--- config.mk ---
export PLATFORM = ihp-sg13g2
export DESIGN_NAME = mem_port_arbiter
export DESIGN_NICKNAME = d
export VERILOG_FILES = /design/src/rtl/mem_pkg.sv /design/src/rtl/mem_addr_check.sv /design/src/rtl/mem_port_arbiter.sv
export SDC_FILE = /design/constraint.sdc
export NUM_CORES = 1
export LEC_CHECK = 0
export BUFFER_PORTS_ARGS = -buffer_cell sg13g2_buf_2
export CORE_AREA = 18 18 109 112
export DETAILED_ROUTE_END_ITERATION = 10
export DIE_AREA = 0 0 127 130
export PLACE_DENSITY = 0.84
export SETUP_SLACK_MARGIN = 0.02
export SLEW_MARGIN = 20
export SYNTH_ARGS = -nofsm -noshare
export SYNTH_HDL_FRONTEND = slang
export SYNTH_SLANG_ARGS = --single-unit
--- constraint.sdc ---
create_clock -name clk -period 3.12 [get_ports clk]
set_input_delay 0.624 -clock clk [delete_from_list [all_inputs] [get_ports clk]]
set_output_delay 0.624 -clock clk [all_outputs]
set_load 0.005 [all_outputs]
--- src/rtl/mem_pkg.sv ---
// Shared types and defaults for the load/store memory port arbiter.
package mem_pkg;

  localparam int unsigned TAG_W          = 6;
  localparam int unsigned DEF_ADDR_LIMIT = 1024;

  typedef enum logic {
    IDLE = 1'b0,
    RESP = 1'b1
  } arb_state_e;

endpackage

--- src/rtl/mem_addr_check.sv ---
// Flags a word access that is misaligned or runs past the end of data memory.
module mem_addr_check
  import mem_pkg::*;
#(
  parameter int unsigned ADDR_LIMIT = DEF_ADDR_LIMIT
) (
  input  logic [31:0] addr,
  output logic        bad
);

  localparam logic [31:0] LAST_WORD = 32'(ADDR_LIMIT - 4);

  assign bad = (addr[1:0] != 2'b00) || (addr > LAST_WORD);

endmodule

--- src/rtl/mem_port_arbiter.sv ---
// Single-port data-memory arbiter: loads beat stores except on a same-word RAW hazard.
// Optional store starvation guard enabled with STARVE_GUARD_EN.
module mem_port_arbiter
  import mem_pkg::*;
#(
  parameter int unsigned ADDR_LIMIT   = DEF_ADDR_LIMIT,
  parameter int unsigned STARVE_LIMIT = 4
) (
  input  logic             clk,
  input  logic             rst,
  input  logic             ld_valid,
  output logic             ld_ready,
  input  logic [31:0]      ld_addr,
  input  logic [TAG_W-1:0] ld_tag,
  input  logic             st_valid,
  output logic             st_ready,
  input  logic [31:0]      st_addr,
  input  logic [31:0]      st_data,
  input  logic             flush,
  output logic             resp_valid,
  output logic [TAG_W-1:0] resp_tag,
  output logic [31:0]      resp_data,
  output logic             resp_err,
  output logic [31:0]      mem_address,
  output logic             mem_read,
  output logic             mem_write,
  output logic [31:0]      mem_wdata,
  input  logic [31:0]      mem_rdata
);

  arb_state_e       state_q, state_d;
  logic [TAG_W-1:0] resp_tag_q, resp_tag_d;
  logic             resp_err_q, resp_err_d;

  logic ld_bad, st_bad;
  logic same_word, st_win, blocked;
  logic starve_force;

  mem_addr_check #(.ADDR_LIMIT(ADDR_LIMIT)) u_ld_chk (.addr(ld_addr), .bad(ld_bad));
  mem_addr_check #(.ADDR_LIMIT(ADDR_LIMIT)) u_st_chk (.addr(st_addr), .bad(st_bad));

  assign same_word = (ld_addr[31:2] == st_addr[31:2]);

`ifdef STARVE_GUARD_EN
  localparam logic [2:0] STARVE_TC = 3'(STARVE_LIMIT);

  logic [2:0] starve_cnt_q, starve_cnt_d;

  assign starve_force = (starve_cnt_q >= STARVE_TC);

  always_comb begin
    starve_cnt_d = starve_cnt_q;
    if (!st_valid || st_ready) begin
      starve_cnt_d = 3'd0;
    end else if (ld_ready && (starve_cnt_q != 3'd7)) begin
      starve_cnt_d = starve_cnt_q + 3'd1;
    end
  end

  always_ff @(posedge clk or posedge rst) begin
    if (rst) starve_cnt_q <= 3'd0;
    else     starve_cnt_q <= starve_cnt_d;
  end
`else
  assign starve_force = 1'b0;
`endif

  // A same-word store must land before the load reads, or the load sees stale data.
  always_comb begin
    blocked  = rst || flush;
    st_win   = st_valid && (!ld_valid || same_word || starve_force);
    ld_ready = ld_valid && !st_win && !blocked;
    st_ready = st_win && !blocked;
  end

  always_comb begin
    mem_read    = ld_ready && !ld_bad;
    mem_write   = st_ready && !st_bad;
    mem_address = 32'h0;
    mem_wdata   = 32'h0;
    if (mem_read) begin
      mem_address = ld_addr;
    end else if (mem_write) begin
      mem_address = st_addr;
      mem_wdata   = st_data;
    end
  end

  always_comb begin
    state_d    = state_q;
    resp_tag_d = resp_tag_q;
    resp_err_d = 1'b0;
    if (ld_ready) begin
      resp_tag_d = ld_tag;
      resp_err_d = ld_bad;
    end
    case (state_q)
      IDLE:    if (ld_ready) state_d = RESP;
      RESP:    state_d = ld_ready ? RESP : IDLE;
      default: state_d = IDLE;
    endcase
  end

  always_ff @(posedge clk or posedge rst) begin
    if (rst) begin
      state_q    <= IDLE;
      resp_tag_q <= '0;
      resp_err_q <= 1'b0;
    end else begin
      state_q    <= state_d;
      resp_tag_q <= resp_tag_d;
      resp_err_q <= resp_err_d;
    end
  end

  // Memory read data arrives one cycle after mem_read, lining up with RESP.
  assign resp_valid = (state_q == RESP) && !flush;
  assign resp_tag   = resp_tag_q;
  assign resp_err   = resp_err_q;
  assign resp_data  = resp_err_q ? 32'h0 : mem_rdata;

endmodule
* Yosys cells after proc, flatten, opt, wreduce, memory -nomap -nowiden *
Index checks and enable logic that the tools add are counted.

word-level totals
  register bits = 8
  output and inout port bits = 108
  word-level logic and storage cells = 32

cells by class
  order comparisons = 2
  equal/unequal tests = 1
  multiplexer cells = 7
  reduce and logical (&&, ||, !) cells = 19

operators by type and width
  cell                                                              number
  two-way mux 32 bit                                                5
  greater-than comparator 32 x 10 -> 1 bit (second input constant)  2
  equality test 30 bit                                              1
  logical AND 1 bit                                                 7
  zero test 1 bit                                                   6
  logical OR 1 bit                                                  4
  nonzero test 2 bit                                                2
  two-way mux 1 bit                                                 2

* Depth between registers and ports, before layout *
  depth after elaboration = 8
  gate-level depth with buffers = 7

* Modules after synthesis *
From an unflattened synthesis, not the netlist that was laid out.

second synthesis, totals
  cells, all modules = 227
  area total of the unflattened synthesis = 2868.6 sq um

modules (own cells, without submodules)
  module            instances  cells an instance  area an instance (sq um)  sequential area each (sq um)
  mem_port_arbiter  1          211                2603.7                    391.9
  mem_addr_check    2          8                  132.5                     0.0

* Worst setup path after synthesis *
OpenSTA, ideal clock, no wires.

  path kind = input to output
  start = input st_addr[23]
  end = output mem_wdata[22]
  arrival = 1.442 ns
  required time = 2.496 ns
  slack = 1.054 ns
  stages on the path = 6
  buffers on the path = 2
  cells stage by stage = nor4_2 > and4_1 > nand4_1 > buf_4 > buf_16 > nor3_2

between the ends
  word-level cells in the longest chain between the ends = 8
  elaborated cells between the ends (all ways) = 14
  classes of those cells = order compare: 1; eq/ne: 1; mux: 2; reduce/logical: 10

RTL lines
  element                                                                           RTL line                RTL
  start, declared                                                                   mem_port_arbiter.sv:17  input logic [31:0] st_addr,
  branches (longest 7 deep; another with greater-than comparator 32 x 10 -> 1 bit)  n/a
  two-way mux 32 bit *                                                              mem_port_arbiter.sv:81  if (mem_read) begin
  end, declared                                                                     mem_port_arbiter.sv:27  output logic [31:0] mem_wdata,

Mark *: on every way between the ends.

* Final worst setup path *
  start = input st_addr[30]
  end = output mem_wdata[10]

The elaborated chain is that of the path after synthesis.

==> qor.txt <==
Detailed Place HPWL - 12,300 µm
Starting Density - 38.1%
Top-Level Pins - 247
Synth Instances - 249
Flop2flop setup slack - 2.69 ns
First-pass GRT wire length - 17,900 µm
DRT iter0 DRCs - 119
Start point of the worst hold path - resp_tag[1]
Grt Metal3 use - 18.1%
Slew Limit Headroom - 90.3%
Grt total ovfl - 0
Fraction of layout cells with a size suffix above 1 - 55.3%
Max IR drop VDD - 0.848 mV
Htree depth - 1
Placed cell areas - 5030 µm²
FILL cells - 480
Fmax achieved - 380 MHz
PwrDens - 78.4 nW/µm²
Initial antenna violation count - 0
Largest net degree at the start of global routing - 9
Worst hold endpoint - resp_tag[1]
Fin. Hold Viols - 0
Vias in the first global route - 2,369
Busiest grt layer - Metal2
DRC - 0
Via density - 4.49
Netlist cell types - 23
Core Box Area - 8230 µm²
Root buffer cell - buf_4
Final setup viols - 0
Die height - 130 µm
Clock buffer depth - 2
Hold depth - 1
Global-route usage over all layers - 10.1%
PortBufs - 222
Flops & latches, synth - 8
Setup TNS - 0 ns
Max cap viols - 0
Crit path largest cell delay - 0.22 ns
Well Taps - 0
Metal2 usage - 21.5%
Row count - 24
Crit path max-delay cell type - buf_1
Cts hold-fix bufs - 0
Nets - 622
ANT cells - 0
Post-synthesis sequential area ratio - 12.5%
Initial DRT Pass Iterations - 4
Final Slew Violations - 0
Critical path peak fanout - 8
DR vias - 2,161
WP data arrival - 2.01 ns
CTS clk-pin slew, worst paths - 0.03 ns
Multi-input gate area - 2070 µm²
Fin crit share - 84.3%
Worst r2r src - resp_tag[4]
LEAKAGE - 230 nW
RSZ-0062 raised after global routing - false
Cell count after placement - 478
R2R depth - 1
Final ANT Viol Nets - 0
Final Skew - 0 ns
Synth-to-Final Area Change - 61.9%
Synthesis Warnings - 1
Routed len/inst - 27.3 µm
TritonCTS Buffers - 3
Crit start category - input pin
Die width - 127 µm
Overall routed net length - 13,200 µm
Routability cong. - 0.640
Finished Cell Area - 5080 µm²
Worst-margin pin slew - 0.242 ns
TritonCTS clock tree - done
Synth Cell Area - 3140 µm²
Critical path endpoint category - output port
Global Route Metal4 Usage - 1.03%
FF+latch area - 392 µm²
Reg2Reg Capture Point - resp_tag[4]
Setup repair bufs after CTS - 0
Crit path kind - input pin to output port
CTS sink cnt - 8
CP Cell Sequence - buf_2 > xnor2_1 > nand4_1 > nor4_2 > a22oi_1 > buf_1 > buf_1 > nor3_2 > buf_2
Max-fanout violation count - 0
Status - complete, no violations
Synth Area per Inst - 12.6 µm²
Min Clock Period, post-route - 2.63 ns
CP required - 2.50 ns
Core Util, Final - 61.7%
Final Power - 0.000398 W
Post-Layout Cell Count - 481
Path type of the worst min-delay path - register to register
CTS resizes - 0
Skew-Pair Late Insertion Delay - 0.16 ns
Die Area - 16,500 µm²
synth_stat cells:
library cell	number	share of area [%]
xnor2_1	30	14
dfrbpq_1	8	13
and2_1	9	2.6
inv_1	42	7.3
nor4_2	5	3.5
nand3_1	1	0.29
buf_16	3	4.3
tielo	1	0.23
nor2_1	6	1.4
nor4_1	9	3.1
nand2_1	2	0.46
mux2_1	14	8.1
and4_1	1	0.46
a22oi_1	1	0.35
buf_8	1	0.75
nor3_2	30	16
nor2_2	5	1.7
nand4_1	9	3.1
buf_1	28	6.5
nor2b_1	35	10
a21oi_2	1	0.46
nor3_1	3	0.87
buf_4	5	2.3
report_power, final:
group	switching (W)	internal, W
Sequential	0.00000533	0.000157
Combinational	0.0000768	0.000101
Clock	0.0000232	0.0000351
Total	0.000105	0.000293
layout make-up:
| class | count | area share, % |
|---|---|---|
| Timing Repair Buffer | 243 | 42.7 |
| Tie cell | 24 | 3.43 |
| Sequential cell | 8 | 7.72 |
| Multi-Input combinational cell | 161 | 40.8 |
| Clock buffer | 3 | 0.858 |
| Inverter | 42 | 4.50 |
state kept, by name, indices dropped and copies added (netlist names):
register  count
resp_err      1
state_q       1
resp_tag      6
cell families after synthesis:
logic type / synth area share (%)
muxes: 8.10
xor gates and xnor gates: 13.9
buffers and inverters: 21.2
AOI/OAI and AO/OA: 0.809
DFF: 12.5
other: 0.231
and+or+nand+nor: 43.3
critical path, delay by kind of cell:
| family | cells | cell delay [ns] |
|---|---|---|
| buffers and inverters | 4 | 0.59 |
| AND/OR/NAND/NOR | 3 | 0.50 |
| XOR/XNOR | 1 | 0.09 |
| AO/OA/AOI/OAI | 1 | 0.20 |
metrics by stage:
stage	setup slack (ns)	hold WS, ns
2_1_floorplan	1.05	0.307
3_3_place_gp	0.545	0.308
3_5_place_dp	0.480	0.313
4_1_cts	0.480	0.323
5_1_grt	0.388	0.335
6_report	0.490	0.318
layer usage:
metal / vias to the layer above / wire length, µm
Metal1: 1218 / -
Metal2: 904 / 5820
Metal3: 39 / 6940
Metal4: 0 / 395
Metal5: - / 0
how the worst max path moves through the flow:
stage	from	endpoint	slack, ns
floorplan	st_addr[23]	mem_wdata[22]	1.05
global placement	st_addr[2]	mem_wdata[17]	0.54
detailed placement	st_addr[30]	mem_wdata[11]	0.48
CTS	st_addr[30]	mem_wdata[11]	0.48
global route	st_addr[30]	mem_wdata[11]	0.39
finish	st_addr[30]	mem_wdata[10]	0.49
placed cells by master (no fill, tap or decap):
cell      instances
a21oi_2           1
a22oi_1           1
and2_1            9
and4_1            1
buf_1            21
buf_2           222
buf_4             3
dfrbpq_1          8
inv_1            42
mux2_1           14
nand2_1           2
nand3_1           1
nand4_1           9
nor2_1            6
nor2_2            5
nor2b_1          35
nor3_1            3
nor3_2           30
nor4_1            9
nor4_2            5
tielo            24
xnor2_1          30
(Power assumes the default switching activity.)
